--- config.mk ---
export PLATFORM = ihp-sg13g2
export DESIGN_NAME = store_fwd_unit
export DESIGN_NICKNAME = d
export VERILOG_FILES = /design/src/rtl/store_fwd_unit.sv
export SDC_FILE = /design/constraint.sdc
export NUM_CORES = 1
export LEC_CHECK = 0
export ABC_AREA = 1
export BUFFER_PORTS_ARGS = -buffer_cell sg13g2_buf_2
export CORE_MARGIN = 22
export CORE_UTILIZATION = 39
export DETAILED_ROUTE_END_ITERATION = 6
export SLEW_MARGIN = 25
export SYNTH_ARGS = -nofsm -noshare
export SYNTH_HDL_FRONTEND = slang
export SYNTH_SLANG_ARGS = --single-unit
export TNS_END_PERCENT = 5
--- constraint.sdc ---
create_clock -name clock -period 4 [get_ports clock]
set_input_delay 0.8 -clock clock [delete_from_list [all_inputs] [get_ports clock]]
set_output_delay 0.8 -clock clock [all_outputs]
set_load 0.005 [all_outputs]
--- src/rtl/store_fwd_unit.sv ---
// Store-data forwarding for the EX->MEM boundary: resolves the store source register
// against the live writeback and a short history of recent writebacks.
module store_fwd_unit #(
    parameter int          DATA_W = 32,
    parameter int          REG_AW = 5,
    parameter int          DEPTH  = 3,
    parameter logic [5:0]  SW_OP  = 6'b101011
) (
    input  logic              clock,
    input  logic              reset,
    input  logic              stall,
    input  logic              flush,
    input  logic [5:0]        ex_op,
    input  logic [REG_AW-1:0] ex_rt,
    input  logic [DATA_W-1:0] ex_rt_data,
    input  logic              wb_valid,
    input  logic [REG_AW-1:0] wb_rd,
    input  logic [DATA_W-1:0] wb_data,
    output logic [DATA_W-1:0] mem_store_data,
    output logic [3:0]        mem_fwd_src,
    output logic              mem_fwd_valid,
    output logic [15:0]       fwd_count
);

    logic [DEPTH-1:0]  hist_valid_reg;
    logic [REG_AW-1:0] hist_rd_reg   [DEPTH];
    logic [DATA_W-1:0] hist_data_reg [DEPTH];
    logic [DEPTH-1:0]  hist_hit;

    logic [DATA_W-1:0] mem_data_reg;
    logic [3:0]        mem_src_reg;
    logic              mem_valid_reg;
    logic [15:0]       fwd_count_reg;

    logic              wb_commit;
    logic              req;
    logic              live_hit;
    logic [DATA_W-1:0] sel_data_next;
    logic [3:0]        sel_src_next;

    // Register 0 is never recorded, so a valid entry can never match ex_rt==0.
    assign wb_commit = wb_valid && (wb_rd != '0);
    assign req       = (ex_op == SW_OP) && (ex_rt != '0) && !flush;
    assign live_hit  = wb_commit && (wb_rd == ex_rt);

    generate
        for (genvar gi = 0; gi < DEPTH; gi++) begin : g_hit
            assign hist_hit[gi] = hist_valid_reg[gi] && (hist_rd_reg[gi] == ex_rt);
        end
    endgenerate

    // Oldest-to-newest scan so the newest match wins; the live write beats all history.
    always_comb begin
        sel_data_next = ex_rt_data;
        sel_src_next  = 4'd0;
        for (int i = DEPTH - 1; i >= 0; i--) begin
            if (hist_hit[i]) begin
                sel_data_next = hist_data_reg[i];
                sel_src_next  = 4'(i + 2);
            end
        end
        if (live_hit) begin
            sel_data_next = wb_data;
            sel_src_next  = 4'd1;
        end
        if (!req) begin
            sel_data_next = ex_rt_data;
            sel_src_next  = 4'd0;
        end
    end

    // History shifts on every committed write, independent of stall/flush.
    always_ff @(posedge clock) begin
        if (reset) begin
            hist_valid_reg <= '0;
        end else if (wb_commit) begin
            for (int i = DEPTH - 1; i > 0; i--) begin
                hist_valid_reg[i] <= hist_valid_reg[i-1];
                hist_rd_reg[i]    <= hist_rd_reg[i-1];
                hist_data_reg[i]  <= hist_data_reg[i-1];
            end
            hist_valid_reg[0] <= 1'b1;
            hist_rd_reg[0]    <= wb_rd;
            hist_data_reg[0]  <= wb_data;
        end
    end

    always_ff @(posedge clock) begin
        if (reset) begin
            mem_data_reg  <= '0;
            mem_src_reg   <= 4'd0;
            mem_valid_reg <= 1'b0;
            fwd_count_reg <= 16'd0;
        end else if (!stall) begin
            mem_data_reg  <= sel_data_next;
            mem_src_reg   <= sel_src_next;
            mem_valid_reg <= (sel_src_next != 4'd0);
            if ((sel_src_next != 4'd0) && (fwd_count_reg != 16'hFFFF)) begin
                fwd_count_reg <= fwd_count_reg + 16'd1;
            end
        end
    end

    assign mem_store_data = mem_data_reg;
    assign mem_fwd_src    = mem_src_reg;
    assign mem_fwd_valid  = mem_valid_reg;
    assign fwd_count      = fwd_count_reg;

endmodule

==> results of run 1 <==
layout make-up:
| class | count | area, um^2 |
|---|---|---|
| clock buffer | 49 | 1500 |
| clock inverter | 6 | 32.7 |
| fill | 2337 | 19600 |
| inverter | 103 | 562 |
| multi-input combinational | 704 | 6390 |
| sequential | 166 | 8130 |
| tie | 167 | 1210 |
| timing repair buffer | 231 | 1930 |
worst register-to-register path: cells and delay by family (launching register included):
family	cells	stage delay, ns
AND/OR/NAND/NOR	10	1.51
buffers and inverters	3	0.38
flip-flops	1	0.21
per-stage QoR:
stage | area, um^2 | cells | worst slack [ns] | hold slack [ns]
3_3_place_gp | 18200 | 1371 | 1.52 | 0.276
4_1_cts | 19800 | 1426 | 1.77 | 0.293
2_1_floorplan | 16900 | 1213 | 1.85 | 0.266
6_report | 19800 | 1426 | 1.77 | 0.291
5_1_grt | 19800 | 1426 | 1.51 | 0.313
3_5_place_dp | 18200 | 1371 | 1.43 | 0.285
placed cells by master (no fill, tap or decap), drive strengths merged:
| cell type | count |
|---|---|
| inv | 109 |
| nor2b | 7 |
| tielo | 1 |
| o21ai | 144 |
| and2 | 1 |
| nand2b | 16 |
| xor2 | 4 |
| and3 | 1 |
| tiehi | 166 |
| xnor2 | 6 |
| nor4 | 2 |
| nand3b | 1 |
| nand2 | 203 |
| buf | 280 |
| nor3 | 12 |
| mux2 | 37 |
| nand3 | 56 |
| nor2 | 66 |
| nand4 | 4 |
| a21oi | 144 |
| dfrbpq | 166 |
cells in the mapped netlist (2+ instances only):
master,count
o21ai_1,144
xnor2_1,6
mux2_1,37
nand4_1,4
inv_1,102
a21oi_1,142
xor2_1,4
nor2_1,59
nor4_1,2
buf_1,63
nand2_1,196
buf_4,2
nor2_2,7
nor3_1,10
nand2_2,7
nor3_2,2
nor2b_1,6
nand3_1,56
a21oi_2,2
buf_2,7
nand2b_1,16
dfrbpq_1,166
power by group through the flow:
stage | clock network [mW] | logic, mW | registers [mW]
global placement | 0 | 0.343 | 2.62
global route | 1.85 | 0.398 | 2.63
floorplan | 0 | 0.237 | 2.60
CTS | 1.77 | 0.351 | 2.61
detailed placement | 0 | 0.347 | 2.63
finish | 1.75 | 0.350 | 2.61
path summary, 6_finish.rpt:
path,to,slack [ns],cells past startpoint
setup / recovery,fwd_count[3]$_SDFFE_PP0P_,1.77,13
hold reg to reg,hist_data_reg[0][95]$_DFFE_PP_,0.29,2
setup reg to reg,fwd_count[3]$_SDFFE_PP0P_,1.77,13
hold / removal,hist_data_reg[0][95]$_DFFE_PP_,0.29,2
cells by family after synthesis:
group                  after synthesis  synth area share (%)
AO/OA/AOI/OAI                      288                  16.7
XOR/XNOR                            10                 0.925
buffers and inverters              176                  7.38
flip-flops                         166                  51.8
multiplexers                        37                  4.28
other                                2                0.0925
AND/OR/NAND/NOR                    369                  18.8
metal layers:
layer,vias to the layer above,track usage [%],routed length (um)
Metal5,-,0,6
Metal3,90,12.0,14500
Metal4,4,0.0812,370
Metal1,4161,-,-
Metal2,3288,17.8,17800
==> impl_metrics.yaml, run 1 <==
cells_and_area:
  antenna_cells: 0
  post-route-util_pct: 50.2
  largest_reg_flops: 96
  drive_gt1_share_pct: 14.5
  final_net_count: 1507
  area_growth_pct: 25.9
power_and_ir_drop:
  internal_power_mw: 3.87
  p_comb_share_pct: 7.4
  p_switching_mw: 0.839
  irDropWorstVdd_uv: 3120
  power_switching_share_pct: 17.8
  report.power.total_mw: 4.71
  p_seq_share_pct: 55.4
  clkPwrFrac_pct: 37.2
  power_density_nw_per_um2: 239
  p_leak_nw: 1320
drt:
  drc: 0
  ant_nets: 0
  drt_pass1_iterations: 4
  dr_total_vias: 7543
  viasPerCell: 5.29
  wl_per_cell_um: 22.9
  routed_wl_um: 32700
  drt_iter0_drc: 358
placed_design:
  hpwlAfterDp_um: 25600
  io_buffer_count: 136
  place_congestion: 0.517
run_status:
  outcome: "finished with violations"
  violations: "max-fanout violations"
floorplan:
  initial_utilization_pct: 39.9
  die_area_um2: 59800
  tap_cells: 0
  num_rows: 52
  num_io_pins: 138
  die_h_um: 245
  die_x_um: 245
  core_area_um2: 39300
grt:
  grt_max_degree: 17
  antenna_found_initial: 0
  grt.overflow.total: 0
  track_usage_pct: 7.30
  grt_pass1_wl_um: 50500
  grt_pass1_vias: 7850
synthesis:
  synth_ff_type: "dfrbpq_1"
  synth_area_um2: 15700
  synth_area_leaders: "dfrbpq_1 52%, nand2_1 9.1%, o21ai_1 8.3%"
  synth_seq_area_share_pct: 51.8
  synth_top_area_share_pct: 51.8
  synth_cell_types: 30
  synth_seq_cells: 166
  synth.largest_area_cell: "dfrbpq_1"
  synth_warnings: 3
  syn_inst: 1048
  syn_area_per_cell_um2: 15.0
sta:
  fin_crit_ns: 2.23
  max_freq_mhz: 449
  worst_pin_slew_ns: 0.421
  rsz0062_at_grt: "false"
  finalHoldViolations: 0
  post-route-period-util_pct: 55.6
  finalSetupViolCount: 0
  clock_skew_ns: 0.00618
  setup_tns_ns: 0
  drv_fanout: 1
  slew_violations: 0
  relSlewSlack_pct: 83.2
hold_path:
  hold_path_class: "reg -> reg"
  hp-start: "hist_data_reg[0][95]$_DFFE_PP_"
clock_network:
  clk_latency_ns: 0.37
  tritoncts: "done"
  cts_buffers: 49
  numClockSinks: 166
  cts_hold_buf: 0
  cts-htree-levels: 5
  cts_resized: 0
  root_buffer: "buf_8"
  post-cts-setup-buffers: 0
  path_clk_slew_ns: 0.03
  cts_buffer_depth: 3
critical_path:
  cp_cell_sequence: "nand3_1 -> nor3_2 -> nand4_1 -> nor2_2 -> nand3_1 -> nor3_2 -> nand3_1 -> buf_1 -> buf_1 -> nand2_2 -> inv_1 -> nor2_1 -> nor2_2"
  crit_path_start_kind: "flop"
  worst-path-buf-inv: 3
  worst_setup_path_end_kind: "flop"
  worstReg2RegStart: "fwd_count[1]$_SDFFE_PP0P_"
  critical_path.startpoint: "fwd_count[1]$_SDFFE_PP0P_"
  crit_type: "reg -> reg"
  critPathSlowestCell: "nand3_1"
  arrival_ns: 2.48
  max_stage_delay_ns: 0.29
  required_ns: 4.25
  cp_top_family: "simple AND/OR/NAND/NOR gates"
  crit_top_cell: "nand3_1"
  path_max_fanout: 8
flow_run:
  drv_cap: 0
No activity file was read; power rests on OpenSTA's default activity.
==> run 2, diff against run 1 <==
Clock period 4 ns to 2 ns, I/O delays scaled along.
==> run 2 against run 1 <==
Compared with the run above:
- count of clock-buffer cells in the layout unchanged
- register-to-register slack worse by 1.6 ns
- sequential cell count unchanged
- final area up 1.2%
- total power up 99%
- setup slack worse by 1.6 ns
- hold slack worse by 0.097 ns
- sequential power up 100%
- maximum frequency up 25%
- combinational power up 100%
- the run still ends with max-fanout violations unresolved
==> impl_metrics.yaml, run 2 (synthesis results as in run 1) <==
cells_and_area:
  nFillCells: 2356
  drive_gt1_share_pct: 15.0
  final_net_count: 1532
  mostFrequentLayoutCells: "196 x nand2_1, 166 x dfrbpq_1, 166 x tiehi"
  fin_cells: 1451
  area_growth_pct: 27.5
  mostFrequentLayoutCell: "nand2_1"
  largest_reg_flops: 96
  fin_area_um2: 20000
  antenna_cells: 0
sta:
  finalHoldViolations: 0
  setup_ws_ns: 0.221
  relSlewSlack_pct: 89.7
  drv_fanout: 1
  setup_tns_ns: 0
  fin_crit_ns: 1.78
  max_freq_mhz: 562
  finalSetupViolCount: 0
  slew_violations: 0
  clock_skew_ns: 0.00830
  post-route-period-util_pct: 88.9
  worst_pin_slew_ns: 0.259
  rsz0062_at_grt: "false"
power_and_ir_drop:
  report.power.total_mw: 9.40
  irDropWorstVdd_uv: 11800
  power_density_nw_per_um2: 470
  p_leak_nw: 1310
floorplan:
  core_area_um2: 39300
  die_h_um: 245
  die_area_um2: 59800
  tap_cells: 0
  die_x_um: 245
  num_rows: 52
  num_io_pins: 138
  initial_utilization_pct: 39.9
clock_network:
  cts_buffers: 49
  numClockSinks: 166
  cts_resized: 0
  cts_hold_buf: 0
  cts_buffer_depth: 3
  clk_latency_ns: 0.37
  root_buffer: "buf_8"
  path_clk_slew_ns: 0.03
  cts-htree-levels: 5
  post-cts-setup-buffers: 0
  tritoncts: "done"
grt:
  track_usage_pct: 7.34
  grt.overflow.total: 0
  grt_max_degree: 17
  grt_pass1_vias: 7918
  antenna_found_initial: 0
  grt_pass1_wl_um: 50700
critical_path:
  arrival_ns: 2.02
  worstReg2RegStart: "fwd_count[2]$_SDFFE_PP0P_"
  cp_cell_sequence: "nand3_1 -> nor3_2 -> nand4_1 -> nor2_2 -> nand3_1 -> nor3_2 -> nand3_1 -> buf_2 -> buf_1 -> nand2_1 -> nand2_1 -> a21oi_1"
  cp_top_family: "simple AND/OR/NAND/NOR gates"
  critical_path.startpoint: "fwd_count[2]$_SDFFE_PP0P_"
  crit_path_start_kind: "flop"
  max_stage_delay_ns: 0.22
  required_ns: 2.24
  crit_type: "reg -> reg"
  crit_top_cell: "nand3_1"
  worst-path-buf-inv: 2
  rrSetupSlack_ns: 0.22
  path_max_fanout: 7
  worst_setup_path_end_kind: "flop"
  critPathSlowestCell: "dfrbpq_1"
run_status:
  outcome: "finished with violations"
  violations: "max-fanout violations"
drt:
  drt_pass1_iterations: 4
  routed_wl_um: 32700
  wl_per_cell_um: 22.5
  drt_iter0_drc: 376
  drc: 0
  viasPerCell: 5.23
  dr_total_vias: 7585
  ant_nets: 0
placed_design:
  dp_cells: 1396
  place_congestion: 0.514
  placed_area_um2: 18500
  hpwlAfterDp_um: 25900
  io_buffer_count: 136
  dp_slack_ns: 0.0177
hold_path:
  hold_path_class: "in -> reg"
  hp-start: "reset"
flow_run:
  drv_cap: 0
run 2: cell count changes in the layout (fill, tap and decap cells not counted):
cell,delta
buf_4,+3
buf_2,+6
buf_1,+14
buf_8,+2
run 2: routing by layer:
metal   wire length (um)  vias to the layer above  part of all wire (%)  track usage (%)
Metal2             17600                     3263                    54             18.1
Metal4               591                        0                   1.8           0.0959
Metal1                 -                     4220                     -                -
Metal3             14500                      102                    44             11.8
Metal5                 0                        -                     0                0
run 2: cell type report:
cell class,instances,area (um^2),share of cell area (%)
tie cells,167,1210,6.06
clock inverters,6,32.7,0.163
repair buffers,256,2170,10.9
clock buffers,49,1500,7.52
flip-flops and latches,166,8130,40.7
multi-input cells,704,6390,31.9
inverters,103,562,2.81
run 2: worst register-to-register path, delay by kind of cell, from the launching register on:
kind                   cells  stage delay, ns
AO/OA/AOI/OAI              1            0.07
buffers and inverters      2            0.24
flip-flops                 1            0.22
AND/OR/NAND/NOR            9            1.12
run 2: per-stage QoR:
stage	hold WS [ns]	utilization, %
3_5_place_dp	0.287	46.9
5_1_grt	0.165	50.8
3_3_place_gp	0.283	46.9
2_1_floorplan	0.266	-
4_1_cts	0.178	50.8
6_report	0.194	50.8
run 2: power breakdown:
part | switching [mW] | total [mW] | internal, mW
clock network | 1.09 | 3.47 | 2.38
registers | 0.173 | 5.22 | 5.05
logic | 0.386 | 0.713 | 0.326
run 2: path summary, 6_finish.rpt:
| kind | cells past startpoint | endpoint |
|---|---|---|
| worst min register to register | 2 | hist_data_reg[0][76]$_DFFE_PP_ |
| worst max register to register | 12 | fwd_count[5]$_SDFFE_PP0P_ |
| worst min-delay path | 2 | hist_valid_reg[0]$_SDFFE_PP0P_ |
| worst max-delay path | 12 | fwd_count[5]$_SDFFE_PP0P_ |
==> run 3, diff against run 2 <==
Settings changed: CORE_ASPECT_RATIO set to 0.7.
==> run 3 against run 2 <==
Compared with the run above:
- the run still ends with max-fanout violations unresolved
- final cell count decreased by 0.21%
- setup slack got worse by 0.052 ns
- die area increased by 0.47%
- critical path type unchanged
- critical endpoint is now fwd_count[9]$_SDFFE_PP0P_
==> impl_metrics.yaml, run 3 (synthesis results as in run 1) <==
drt:
  metal4WireLength_um: 299
  route.metal3.wl_um: 16500
  drt_pass1_iterations: 6
  drc: 0
  drt_iter0_drc: 305
  routed_wl_um: 33900
  dr_total_vias: 7613
  metal2_length_um: 17000
  wl_per_cell_um: 23.4
  viasPerCell: 5.26
  ant_nets: 0
placed_design:
  hpwlAfterDp_um: 27100
  io_buffer_count: 136
  dp_cells: 1393
  place_congestion: 0.553
  placed_area_um2: 18500
critical_path:
  crit_path_start_kind: "flop"
  cp_top_family: "simple AND/OR/NAND/NOR gates"
  crit_top_cell: "nand3_1"
  path_max_fanout: 7
  critPathSlowestCell: "dfrbpq_1"
  crit_type: "reg -> reg"
  r2r-end: "fwd_count[9]$_SDFFE_PP0P_"
  critical_path.startpoint: "fwd_count[1]$_SDFFE_PP0P_"
  max_stage_delay_ns: 0.21
  rrSetupSlack_ns: 0.17
  cp_cell_sequence: "nand3_1 -> nor3_2 -> nand4_1 -> nor2_2 -> nand3_1 -> nor3_2 -> nand3_1 -> buf_2 -> buf_1 -> nand3_1 -> nand2_1 -> nor2_1"
  worst-path-buf-inv: 2
  required_ns: 2.25
  worst_setup_path_end_kind: "flop"
  rr_worst_depth: 12
  worstReg2RegStart: "fwd_count[1]$_SDFFE_PP0P_"
  arrival_ns: 2.08
floorplan:
  tap_cells: 0
  die_area_um2: 60100
  core_area_um2: 39800
  initial_utilization_pct: 39.4
  num_rows: 44
  num_io_pins: 138
  die_h_um: 212
  die_x_um: 284
cells_and_area:
  largest_reg_flops: 96
  antenna_cells: 0
  mostFrequentLayoutCells: "196 x nand2_1, 166 x dfrbpq_1, 166 x tiehi"
  drive_gt1_share_pct: 16.0
  nFillCells: 2410
  area_growth_pct: 27.9
  final_net_count: 1529
  fin_area_um2: 20100
  fin_cells: 1448
  mostFrequentLayoutCell: "nand2_1"
  post-route-util_pct: 50.4
hold_path:
  hold_path_class: "in -> reg"
  hp-start: "reset"
  hold_path_depth: 2
  holdPathEnd: "fwd_count[15]$_SDFFE_PP0P_"
run_status:
  violations: "max-fanout violations"
  outcome: "finished with violations"
sta:
  drv_fanout: 1
  max_freq_mhz: 546
  fin_crit_ns: 1.83
  rsz0062_at_grt: "false"
  finalSetupViolCount: 0
  timing.hold.ws_ns: 0.191
  relSlewSlack_pct: 88.9
  clock_skew_ns: 0.00662
  slew_violations: 0
  post-route-period-util_pct: 91.5
  setup_tns_ns: 0
  worst_pin_slew_ns: 0.278
  finalHoldViolations: 0
clock_network:
  numClockSinks: 166
  root_buffer: "buf_8"
  cts_hold_buf: 0
  tritoncts: "done"
  post-cts-setup-buffers: 0
  cts_resized: 0
  cts_buffers: 49
  clk_latency_ns: 0.37
  path_clk_slew_ns: 0.03
  cts-htree-levels: 5
  cts_buffer_depth: 3
grt:
  track_usage_pct: 7.52
  grt_pass1_vias: 8104
  antenna_found_initial: 0
  grt.overflow.total: 0
  grt_max_degree: 17
  grt_pass1_wl_um: 53200
power_and_ir_drop:
  internal_power_mw: 7.76
  p_leak_nw: 1330
  p_switching_mw: 1.67
  p_comb_share_pct: 7.6
  irDropWorstVdd_uv: 13700
  clkPwrFrac_pct: 37.0
  power_switching_share_pct: 17.7
  p_seq_share_pct: 55.4
  power_density_nw_per_um2: 470
flow_run:
  drv_cap: 0
[run 3: cell types whose count changed in the layout (fill, tap and decap cells not counted), sizes merged]
cell and delta:
buf -3
[run 3: area by class of cell]
class	instances	area (um^2)	area share (%)
Timing Repair Buffer	253	2240	11.2
Multi-Input combinational cell	704	6390	31.8
Inverter	103	562	2.80
Tie cell	167	1210	6.04
Clock inverter	6	32.7	0.163
Sequential cell	166	8130	40.5
Clock buffer	49	1500	7.49
[run 3: how the worst max path moves through the flow]
stage                                 endpoint  depth (start not counted)
2_1_floorplan        fwd_count[2]$_SDFFE_PP0P_                         15
3_3_place_gp   mem_store_data[17]$_SDFFE_PP0N_                         10
3_5_place_dp    mem_store_data[0]$_SDFFE_PP0N_                         13
4_1_cts              fwd_count[4]$_SDFFE_PP0P_                         12
5_1_grt              fwd_count[7]$_SDFFE_PP0P_                         12
6_report             fwd_count[9]$_SDFFE_PP0P_                         12
[run 3: metal layers]
metal / track usage [%] / vias up / part of all wire [%]
Metal5: 0 / - / 0.056
Metal4: 0 / 4 / 0.88
Metal3: 13.4 / 83 / 49
Metal2: 17.0 / 3327 / 50
Metal1: - / 4199 / -
[run 3: power by group through the flow]
stage                     Sequential [mW]  Combinational [mW]  Clock, mW
final                                5.23               0.721       3.49
after global routing                 5.26               0.823       3.68
after detailed placement             5.26               0.716          0
after floorplan                      5.20               0.474          0
after CTS                            5.23               0.722       3.53
after global placement               5.25               0.702          0
[run 3: stage by stage]
stage	power, mW	setup WS (ns)
after floorplan	5.67	0.247
after global placement	5.95	0.0132
after detailed placement	5.98	-0.00867
after CTS	9.48	0.191
after global routing	9.77	0.00755
final	9.43	0.169
